--- config.mk ---
export PLATFORM = ihp-sg13g2
export DESIGN_NAME = prio_arbiter
export DESIGN_NICKNAME = d
export VERILOG_FILES = /design/src/rtl/prio_arbiter.sv
export SDC_FILE = /design/constraint.sdc
export NUM_CORES = 1
export LEC_CHECK = 0
export ABC_AREA = 0
export BUFFER_PORTS_ARGS = -buffer_cell sg13g2_buf_2
export CAP_MARGIN = 20
export CELL_PAD_IN_SITES_DETAIL_PLACEMENT = 1
export CELL_PAD_IN_SITES_GLOBAL_PLACEMENT = 1
export CORE_MARGIN = 24
export CORE_UTILIZATION = 47
export CTS_BUF_LIST = sg13g2_buf_8
export CTS_CLUSTER_DIAMETER = 60
export DETAILED_ROUTE_END_ITERATION = 7
export GPL_ROUTABILITY_DRIVEN = 0
export GPL_TIMING_DRIVEN = 0
export PLACE_DENSITY = 0.87
export SLEW_MARGIN = 25
export SYNTH_ARGS = -nofsm -noshare
export SYNTH_HDL_FRONTEND = slang
export SYNTH_SLANG_ARGS = --single-unit
--- constraint.sdc ---
create_clock -name clk -period 2.76 [get_ports clk]
set_clock_uncertainty 0.2 [all_clocks]
set_input_delay 0.276 -clock clk [delete_from_list [all_inputs] [get_ports clk]]
set_output_delay 0.276 -clock clk [all_outputs]
set_load 0.02 [all_outputs]
--- src/rtl/prio_arbiter.sv ---
// Registered N-way arbiter: fixed-priority (highest index) or round-robin,
// grant held in y/valid until the consumer acknowledges it.
module prio_arbiter #(
   parameter int N = 8,
   parameter int W = 3
) (
   input  logic         clk,
   input  logic         rst,
   input  logic [N-1:0] req,
   input  logic         mode,
   input  logic         ack,
   output logic [W-1:0] y,
   output logic         valid
);

   typedef enum logic {IDLE, GRANT} state_t;

   state_t         state_q, state_d;
   logic [W-1:0]   y_q, y_d;
   logic [W-1:0]   ptr_q, ptr_d;
   logic           valid_q, valid_d;
   logic [W-1:0]   fixed_win;
   logic [W-1:0]   rr_win;

   // Later iterations overwrite earlier ones, so the highest set index wins.
   always_comb begin
      fixed_win = '0;
      for (int i = 0; i < N; i++) begin
         if (req[i]) fixed_win = W'(i);
      end
   end

   // Distance below ptr, modulo N; ptr itself is searched last (distance N).
   always_comb begin
      int best_d;
      int d;
      rr_win = '0;
      best_d = N + 1;
      for (int i = 0; i < N; i++) begin
         d = int'(ptr_q) - i;
         if (d <= 0) d = d + N;
         if (req[i] && (d < best_d)) begin
            best_d = d;
            rr_win = W'(i);
         end
      end
   end

   always_comb begin
      // NOTE: every next-state signal gets a default first so no path leaves it unassigned (no latches).
      state_d = state_q;
      y_d     = y_q;
      ptr_d   = ptr_q;
      valid_d = valid_q;
      unique case (state_q)
         IDLE: begin
            if (|req) begin
               y_d     = mode ? rr_win : fixed_win;
               valid_d = 1'b1;
               state_d = GRANT;
            end
         end
         GRANT: begin
            if (ack) begin
               valid_d = 1'b0;
               ptr_d   = y_q;
               state_d = IDLE;
            end
         end
         default: state_d = IDLE;
      endcase
   end

   // NOTE: sequential state uses non-blocking assignments so all registers update together.
   always_ff @(posedge clk or posedge rst) begin
      if (rst) begin
         state_q <= IDLE;
         y_q     <= '0;
         ptr_q   <= '0;
         valid_q <= 1'b0;
      end else begin
         state_q <= state_d;
         y_q     <= y_d;
         ptr_q   <= ptr_d;
         valid_q <= valid_d;
      end
   end

   assign y     = y_q;
   assign valid = valid_q;

endmodule

# Yosys cells after proc, flatten, opt, wreduce, memory -nomap -nowiden
# Index checks and enable logic that the tools add are counted.
# W data, S select, Z words.
# totals
regBits	8
inputBits	12
output_inout_bits	4
# op_classes
addsub	15
order_cmp	16
eq_ne	2
n_mux	36
n_bitwise	1
reduce_logical	12
# ops
op	count
$mux W32	14
$lt A32 B32 Y1	7
$add A4 B5 Y6 const B	7
$mux W3	13
$lt A32 B5 Y1 const B	1
$le A4 B1 Y1 const B	7
$sub A3 B3 Y4 const B	4
$logic_and A1 B1 Y1	8
$reduce_or A8 Y1	1
$sub A3 B2 Y4 const B	2
$mux W1	6
$reduce_and A2 Y1	3
$add A3 B4 Y5 const B	1
$mux W5	1
$ne A2 B2 Y1 const B	2
$pmux W1 S2	2
$sub A3 B1 Y4 const B	1
$le A3 B1 Y1 const B	1
$not A1 Y1	1

# Depth between registers and ports, before layout
# Gate-level depths: netlist of run 1.
# depth
depth_word	27
ltp_mapped	14
mapped_depth_nobuf	11

# Worst setup path before layout of run 1
# Ideal clock, no wire load.
# synth_timing
kind	input to register
start	input req[1]
end	register y_q[2], in the netlist y[2]
arrival_ps	1881
required_ps	2421
slack_ps	540
cell_stages	14
path_buffers	3
path_cell_list	buf_8 -> or2_1 -> buf_4 -> a221oi_1 -> buf_4 -> or3_1 -> a221oi_1 -> nand3b_1 -> a21o_1 -> a21o_2 -> mux2_1 -> o21ai_1 -> a221oi_1 -> a221oi_1
# synth_between
elab_chain_cells	21
# synth_lines
element	line_no	rtl
from (decl)	9	input logic [N-1:0] req,
$logic_and A1 B1 Y1	42	if (req[i] && (d < best_d)) begin
$mux W32	42	
$lt A32 B32 Y1	42	
$logic_and A1 B1 Y1	42	
$mux W32	42	
$lt A32 B32 Y1	42	
$logic_and A1 B1 Y1	42	
$mux W32	42	
(+5 left out)	-	
$mux W32	42	
$lt A32 B32 Y1	42	
$logic_and A1 B1 Y1	42	
$mux W32	42	
$lt A32 B32 Y1	42	
$logic_and A1 B1 Y1	42	
$mux W3	42	
$mux W3	58	y_d = mode ? rr_win : fixed_win;
to (signal assigned)	83	y_q <= y_d;
to (decl)	19	logic [W-1:0] y_q, y_d;
# Several ways; a longest one is shown, not always the timed one.
# A chain may end at the register's enable or synchronous reset.

# Worst setup path in the final report of run 1
# layout_timing
start	input req[0]
end	register y_q[2], in the netlist y[2]
# layout_between
elab_chain_cells	24
# layout_lines
element	line_no
$logic_and A1 B1 Y1	42
$mux W32	42
$lt A32 B32 Y1	42
$logic_and A1 B1 Y1	42
$mux W32	42
$lt A32 B32 Y1	42
$logic_and A1 B1 Y1	42
$mux W32	42
(+8 left out)	-
$mux W32	42
$lt A32 B32 Y1	42
$logic_and A1 B1 Y1	42
$mux W32	42
$lt A32 B32 Y1	42
$logic_and A1 B1 Y1	42
$mux W3	42
$mux W3	58
# Several ways; a longest one is shown, not always the timed one.

==> metrics, run 1 <==
Post-DP HPWL=5.41 mm; I/O Buffers=14; Final Max Slew Viols=0; Starting Density=48.9%; Clock Pin Slew Worst Setup and Hold Paths=20 ps; insertion delay to the later sink of the worst-skew pair=120 ps; wire per inst=30.7 µm; worst slew pin tran=292 ps; initial detailed-routing violation count=230; Peak VDD IR=3880 µV; final antenna-violating net count=0; cell family with most CP delay=compound AO/OA/AOI/OAI gates; Hold WC Path Type=reg2reg; # setup viols final=0; kind of critical path=in2reg; synth-to-layout area growth=14.7%; Final Hold Fails=0; worst path required time=2530 ps; syn_area_per_cell=11.7 µm²; core area=0.00480 mm²; synthesized-area fraction occupied by and/or/nand/nor cells=39.0%; Well Taps=0; Reg-to-Reg Start=ptr_q[2]; register area share after synthesis=16.7%; Synth cell types=32; CP Cell Sequence=buf_2 -> buf_1 -> or2_1 -> buf_4 -> a221oi_1 -> buf_4 -> buf_2 -> a21oi_2 -> nor2_1 -> o21ai_1 -> a21o_1 -> a21o_2 -> mux2_1 -> o21ai_1 -> a221oi_1 -> a221oi_1; element type at the critical path end=flop; PwrDens=455 mW/mm²; Compound-Gate Fraction of Synth Area=29.6%; status=completed; most numerous cell on the critical path=a221oi_1; CTS Hold Buffers Added=0; Synthesis Warnings=1; I/O pins=16; CP bufs+invs=5; Syn Std Cell Area=0.00235 mm²; die area=0.0141 mm²; Via density=7.46; Final period util=98.3%; xor/xnor share of the synthesized area=0.619%; Clock Sinks=8; first-pass GRT wire length=10.9 mm; Max transition margin=88.4%; layout cell share with drive strength beyond 1=16.6%; die height=119 µm; syn_nets=213; Post-Route WL=7.21 mm; GRT Overall Usage=6.62%; CP Data Arrival Time=2480 ps; multiplexer share of the synthesized area=3.87%; Die W=119 µm; CP peak stage delay=220 ps; total power=0.00122 W; Critical Path Source=req[0]; CTS tree=built; Final nets=249; slowest CP cell=a21o_1; Num CTS Buffers=3; DRC=0; Gate Count Post-Synth=201; post-layout min period=2710 ps; total number of vias=1753; Root Driver=buf_8; crit start category=input port; critical path peak fanout=8; final setup TNS=0 ps; register bit total from synthesis=8; Static Leak=118 nW; GRT overflow=0; HP Start=valid; H-tree depth=1; # diodes=0; antenna violations before repair=0; Max Freq=369 MHz; DRT Pass-1 Iters=4; max-cap viol count=0; CTS max path bufs=2; main combinational cell family by area after synthesis=simple AND/OR/NAND/NOR gates; max-fanout violation count=0; # rows=18; vias in the first global route=1727; largest net degree at the start of global routing=9
## worst register-to-register path, stage delays in order (launching register included)
cell	delay [ps]
dfrbpq_1	160
buf_4	70
buf_2	130
inv_2	60
buf_1	190
o21ai_1	120
a221oi_1	230
o21ai_1	130
o21ai_1	180
a21o_1	220
a21o_2	170
mux2_1	170
o21ai_1	130
a221oi_1	150
a221oi_1	200
## synth_stat cells
cell type / number / area share, %
nand4_1: 4 / 1.9
xnor2_1: 1 / 0.62
mux2_1: 5 / 3.9
nand3_1: 7 / 2.7
inv_1: 8 / 1.9
a21oi_1: 10 / 3.9
a21o_1: 9 / 4.9
nor2b_1: 6 / 2.3
buf_4: 6 / 3.7
and3_1: 2 / 1.1
a22oi_1: 6 / 2.8
nor2_1: 22 / 6.8
or2_2: 2 / 0.93
and2_1: 5 / 1.9
a221oi_1: 12 / 7.4
dfrbpq_1: 8 / 17
or3_1: 1 / 0.54
nand3b_1: 4 / 2.2
nor3_1: 7 / 2.7
inv_2: 2 / 0.62
buf_8: 3 / 3.0
nor4_1: 7 / 3.2
a21o_2: 1 / 0.62
o21ai_1: 26 / 10
buf_2: 1 / 0.39
nand2b_1: 10 / 3.9
nor2b_2: 1 / 0.54
buf_1: 2 / 0.62
nand2_1: 17 / 5.3
or2_1: 3 / 1.2
and4_1: 2 / 1.2
or4_1: 1 / 0.62
## metal layers
metal   up-vias  global-route usage, %  wire length, µm
Metal1      812                      -                -
Metal2      843                   17.5             3700
Metal3       98                   9.52             2940
Metal4        0                  0.505              575
Metal5        -                      0                0
## per-stage QoR
stage | std cells | hold slack (ps) | utilization [%] | setup slack [ps] | cell area, µm²
after floorplan | 201 | 144 | - | 540 | 2350
after global placement | 215 | 102 | 51.5 | 217 | 2470
after detailed placement | 228 | 107 | 53.5 | -91.8 | 2570
after CTS | 232 | 115 | 55.1 | 3.74 | 2650
after global routing | 235 | 127 | 56.0 | -99.8 | 2690
final | 235 | 114 | 56.0 | 47.1 | 2690
## power breakdown
part	internal, W	switching [W]
sequential	0.000211	0.0000236
clock	0.0000798	0.0000316
combinational	0.000352	0.000526
## layout make-up
type / count / area (µm²)
buffer: 12 / 181
clock buffer: 3 / 70.8
fill: 370 / 2110
timing repair buffer: 31 / 256
sequential: 8 / 392
inverter: 10 / 59.9
multi-input combinational: 171 / 1730
## kinds of logic after synthesis
kind of cell / Yosys count
DFF: 8
and+or+nand+nor: 101
muxes: 5
AOI/OAI and AO/OA: 64
xor gates and xnor gates: 1
buffers and inverters: 22
## worst paths after layout
check | cells past startpoint | slack [ps] | end
min | 1 | 110 | valid
max in group asynchronous | 2 | 1980 | ptr_q[1]
max | 16 | 50 | y[2]
max reg2reg | 14 | 90 | y[2]
min reg2reg | 1 | 110 | valid
min in group asynchronous | 2 | 360 | y[2]
## registers in the layout, indices dropped and copies added (netlist names)
name,cells
ptr_q,3
state_q,1
valid,1
y,3
## timing repair
action | CTS | global route
resized for setup | 0 | 6
cloned | 0 | 0
setup endpoints to repair | 2 | 3
setup buffers | 1 | 3
pin swaps | 0 | 2
## cells in the final DEF, fill, tap and decap left out, drive strengths merged, types with 6 or more instances in the layout
master / instances
a21o: 10
a21oi: 10
a221oi: 12
a22oi: 6
buf: 46
dfrbpq: 8
inv: 10
nand2: 17
nand2b: 10
nand3: 7
nor2: 22
nor2b: 7
nor3: 7
nor4: 7
o21ai: 26
No activity file was read; power rests on OpenSTA's default activity.
==> inputs of run 2 (changes only) <==
BUFFER_PORTS_ARGS = not set   (was -buffer_cell sg13g2_buf_2)
CORE_UTILIZATION = 50   (was 47)
DONT_BUFFER_PORTS = 1   (was not set)
PLACE_DENSITY = 0.86   (was 0.87)
SETUP_SLACK_MARGIN = 0.5   (was not set)
==> run 2 against run 1 <==
Global-route usage grew 1.8 points. First-iteration DRC count rose by 29%. Design area rose by 9.6%. Die area is 3.6% lower. Core utilization is 11 points higher. Register-to-register slack better by 160 ps. Count of clock-buffer cells in the layout did not move. Highest routed layer is now Metal5. Fmax is 7.0% higher.
==> metrics, run 2 (same netlist as run 1, synthesis figures left out) <==
Min-Delay Path Depth=2 (+1); Max transition margin=85.9% (-2.5 points); Placed Area=0.00243 mm² (-5.2%); core area=0.00438 mm² (-8.8%); worst path required time=2500 ps (-30 ps); total number of vias=2055 (+17%); final antenna-violating net count=0 (unchanged); die area=0.0136 mm² (-3.6%); Num CTS Buffers=3 (unchanged); R2R cell count=13 (-1); first-pass GRT wire length=13.2 mm (+21%); Peak VDD IR=8390 µV (+120%); WHS=125 ps (+11.4 ps); Final Max Slew Viols=0 (unchanged); # diodes=0 (unchanged); commonest non-fill, non-tap cell in the layout=o21ai_1; fin area=0.00295 mm² (+9.6%); HP Start=mode; critical path peak fanout=5 (-3); max-fanout violation count=0 (unchanged); Starting Density=53.6% (+4.7 points); die height=117 µm (-1.8%); PwrDens=495 mW/mm² (+8.8%); Well Taps=0 (unchanged); I/O pins=16 (unchanged); # rows=17 (-1); Max Freq=395 MHz (+7.0%); Die W=117 µm (-1.8%); Hold WC Path Type=in2reg; Clock Sinks=8 (unchanged); vias in the first global route=1843 (+6.7%); post-layout min period=2530 ps (-179 ps); # setup viols final=0 (unchanged); # fillers=326 (-12%); Post-DP HPWL=5.28 mm (-2.3%); max-cap viol count=0 (unchanged); Final Hold Fails=0 (unchanged); CP peak stage delay=270 ps (+50 ps); CTS Hold Buffers Added=0 (unchanged); DRC=0 (unchanged); register area=396 µm² (+0.93%); wire per inst=38.6 µm (+26%); final core utilization=67.4% (+11 points); GRT Overall Usage=8.39% (+1.8 points); Reg-to-Reg Start=ptr_q[2]; Final period util=91.8% (-6.5 points); CTS tree=built; Root Driver=buf_8; Post-Route WL=9.42 mm (+31%); Hold Path End=y[2]; insertion delay to the later sink of the worst-skew pair=130 ps (about the same); setup slack, reg-to-reg=250 ps (+160 ps); element type at the critical path end=flop; I/O Buffers=0 (-14); synth-to-layout area growth=25.8%; layout cell share with drive strength beyond 1=21.3% (+4.7 points); Multi-input gate area=0.00177 mm² (+2.4%); Final nets=258 (+3.6%); CP Data Arrival Time=2280 ps (-200 ps); worst slew pin tran=354 ps (+62.5 ps); largest net degree at the start of global routing=10 (+1); commonest cells after routing, fill and taps aside=o21ai_1 (26), buf_1 (24), nor2_1 (22), nand2_1 (15), a221oi_1 (12); kind of critical path=in2reg; DRT Pass-1 Iters=4 (unchanged); antenna violations before repair=0 (unchanged); RSZ-0062 raised after global routing=yes; worst r2r dst=y[1]; slowest CP cell=a221oi_1; crit start category=input port; status=completed; H-tree depth=1 (unchanged); Clock Pin Slew Worst Setup and Hold Paths=30 ps (about the same); Static Leak=79.1 nW (-33%); CP Cell Sequence=buf_16 -> buf_16 -> or2_1 -> buf_8 -> a221oi_1 -> buf_4 -> buf_8 -> nand3b_1 -> o21ai_1 -> o21ai_1 -> a21o_1 -> a21o_2 -> mux2_1 -> o21ai_1 -> a221oi_1 -> a221oi_1; GRT overflow=0 (unchanged); initial detailed-routing violation count=297 (+29%); final setup TNS=0 ps (unchanged); CTS max path bufs=2 (unchanged); Via density=8.42 (+13%)
==> run 2: changes by cell type in the layout (fill, tap and decap cells not counted), sizes merged <==
cell | previous run | this run
buf | 46 | 55
==> run 2: cell type report <==
type	instances	area share [%]
Buffer	12	7.26
Clock buffer	3	2.40
Inverter	10	2.21
Multi-Input combinational cell	171	60.1
Sequential cell	8	13.4
Timing Repair Buffer	40	14.6
==> run 2: where the power goes <==
part	internal, W	switching [W]
combinational	0.000466	0.000617
clock	0.0000800	0.0000393
sequential	0.000213	0.0000449
==> run 2: what timing repair did <==
| item | 4_1_cts | 5_1_grt |
|---|---|---|
| endpoints found under the setup margin | 3 | 3 |
| pin swaps | 15 | 16 |
| gates resized for setup | 32 | 14 |
| setup buffers | 19 | 9 |
==> run 2: worst max-delay path, delay by kind of cell <==
family | cells | cell delay (ps)
AOI/OAI and AO/OA | 8 | 1170
buffers and inverters | 5 | 440
muxes | 1 | 170
and+or+nand+nor | 2 | 220
==> run 2: how the worst max path moves through the flow <==
stage	start	slack (ps)	end	cells after the start
floorplan	req[1]	540	y[2]	14
global placement	req[1]	330	y[2]	14
detailed placement	req[1]	20	y[1]	16
CTS	req[1]	460	y[2]	17
global route	req[1]	120	y[1]	17
finish	req[1]	230	y[1]	16
==> run 2: metal layers <==
layer   GRT usage (%)  up-vias  wire length (µm)
Metal5              0        -                14
Metal4           1.12        6              1350
Metal3           10.9      201              3630
Metal2           23.2     1016              4430
Metal1              -      832                 -
==> run 2: metrics by stage <==
step	worst slack (ps)	power [W]	cells
floorplan	540	0.000823	201
detailed placement	20.0	0.00103	213
finish	226	0.00146	244
global route	120	0.00154	244
CTS	457	0.00129	235
global placement	326	0.000965	201
==> inputs of run 3 (changes only) <==
SETUP_SLACK_MARGIN = not set   (was 0.5)
==> run 3 against run 2 <==
Wire length fell by 29%. Critical path depth shrank 2. Clock power decreased by 8%. Non-clock buffer count fell by 23. Sequential power decreased by 2%. Cell count is 9.4% lower. Fmax fell by 2.1%. Global-route usage is 1.9 points lower. Setup slack got worse by 53 ps. Largest cell class unchanged.
==> metrics, run 3 (same netlist as run 1, synthesis figures left out) <==
# diodes=0 (unchanged); fin area=0.00256 mm² (-13%); final antenna-violating net count=0 (unchanged); wire per inst=30.2 µm (-22%); Die W=117 µm (unchanged); total number of vias=1681 (-18%); most numerous cell on the critical path=a221oi_1; Via density=7.61 (-9.7%); Static Leak=98.5 nW (+25%); crit start category=flop; DRC=0 (unchanged); vias in the first global route=1648 (-11%); DRT Pass-1 Iters=4 (unchanged); Post-DP HPWL=5.28 mm (unchanged); CTS Hold Buffers Added=0 (unchanged); Final period util=93.8% (+1.9 points); Final nets=235 (-8.9%); Post-Route WL=6.66 mm (-29%); placed cell count=213 (unchanged); die height=117 µm (unchanged); # rows=17 (unchanged); CP Cell Sequence=buf_4 -> buf_2 -> nor2b_2 -> a221oi_1 -> buf_4 -> or3_1 -> a221oi_1 -> nand3b_1 -> a21o_1 -> a21o_2 -> mux2_1 -> o21ai_1 -> a221oi_1 -> a221oi_1; Post-Place Worst Slack=20.0 ps (unchanged); status=completed; slowest CP cell=a221oi_1; synth-to-layout area growth=9.28%; commonest cells after routing, fill and taps aside=o21ai_1 (26), nor2_1 (22), nand2_1 (17), buf_1 (15), a221oi_1 (12); kind of critical path=reg2reg; final setup TNS=0 ps (unchanged); PwrDens=465 mW/mm² (-6.2%); die area=0.0136 mm² (unchanged); max-cap viol count=0 (unchanged); I/O pins=16 (unchanged); antenna violations before repair=0 (unchanged); CP Data Arrival Time=2370 ps (+90 ps); number of cells in the finished layout apart from fillers=221 (-9.4%); worst path required time=2540 ps (+40 ps); initial detailed-routing violation count=188 (-37%); worst slew pin tran=316 ps (-38.3 ps); setup ws final=172 ps (-53.3 ps); Max transition margin=87.4% (+1.5 points); Hold WC Path Type=in2reg; CTS max path bufs=2 (unchanged); insertion delay to the later sink of the worst-skew pair=120 ps (about the same); Peak VDD IR=3550 µV (-58%); commonest non-fill, non-tap cell in the layout=o21ai_1; Clock Pin Slew Worst Setup and Hold Paths=20 ps (about the same); Num CTS Buffers=3 (unchanged); Clock Sinks=8 (unchanged); CTS tree=built; CP peak stage delay=300 ps (+30 ps); Well Taps=0 (unchanged); Max Freq=386 MHz (-2.1%); # setup viols final=0 (unchanged); GRT overflow=0 (unchanged); core area=0.00438 mm² (unchanged); layout cell share with drive strength beyond 1=11.3% (-10 points); max-fanout violation count=0 (unchanged); element type at the critical path end=flop; GRT Overall Usage=6.53% (-1.9 points); Final Max Slew Viols=0 (unchanged); Starting Density=53.6% (unchanged); largest net degree at the start of global routing=10 (unchanged); post-layout min period=2590 ps (+53.3 ps); RSZ-0062 raised after global routing=no; I/O Buffers=0 (unchanged); Final Hold Fails=0 (unchanged); H-tree depth=1 (unchanged); critical path peak fanout=8 (+3); Root Driver=buf_8; first-pass GRT wire length=10.5 mm (-20%); Placed Area=0.00243 mm² (unchanged)
[run 3: path summary, 6_finish.rpt]
kind	startpoint	end	slack [ps]	cells after the start
worst min register to register	valid	valid	200	1
worst max-delay path	ptr_q[2]	y[2]	170	14
worst min-delay path	req[7]	y[2]	130	2
worst max register to register	ptr_q[2]	y[2]	170	14
max in group asynchronous	rst	y[1]	2070	1
min in group asynchronous	rst	valid	270	1
[run 3: critical path, delay by kind of cell, from the launching register on]
family	cells	cell delay (ps)
simple gates	3	480
compound gates	7	1110
buf+inv	3	310
flops	1	170
mux	1	170
[run 3: what timing repair did]
| item | 4_1_cts | 5_1_grt |
|---|---|---|
| gates resized for setup | 0 | 5 |
| endpoints found under the setup margin | 0 | 3 |
| setup buffers | 0 | 5 |
[run 3: power breakdown]
part | switching [W] | internal [W]
Clock | 0.0000306 | 0.0000797
Combinational | 0.000487 | 0.000341
Sequential | 0.0000415 | 0.000211
Total | 0.000559 | 0.000632
[run 3: cell type report]
| cell class | instances | area, µm² |
|---|---|---|
| fillers | 348 | 1820 |
| inverters | 10 | 58.1 |
| flip-flops and latches | 8 | 392 |
| multi-input cells | 171 | 1730 |
| repair buffers | 17 | 131 |
| plain buffers | 12 | 181 |
| clock buffers | 3 | 70.8 |
[run 3: through the flow]
| stage | power (W) | hold WS [ps] | util [%] |
|---|---|---|---|
| finish | 0.00119 | 133 | 58.5 |
| global placement | 0.000965 | 156 | 53.6 |
| floorplan | 0.000823 | 144 | - |
| CTS | 0.00115 | 132 | 57.2 |
| global route | 0.00128 | 148 | 58.5 |
| detailed placement | 0.00103 | 190 | 55.6 |
[run 3: metal layers]
layer,GRT usage [%],vias up,wire (µm)
Metal2,17.2,810,3470
Metal4,0.374,2,456
Metal3,9.48,86,2710
Metal5,0,-,28
Metal1,-,783,-
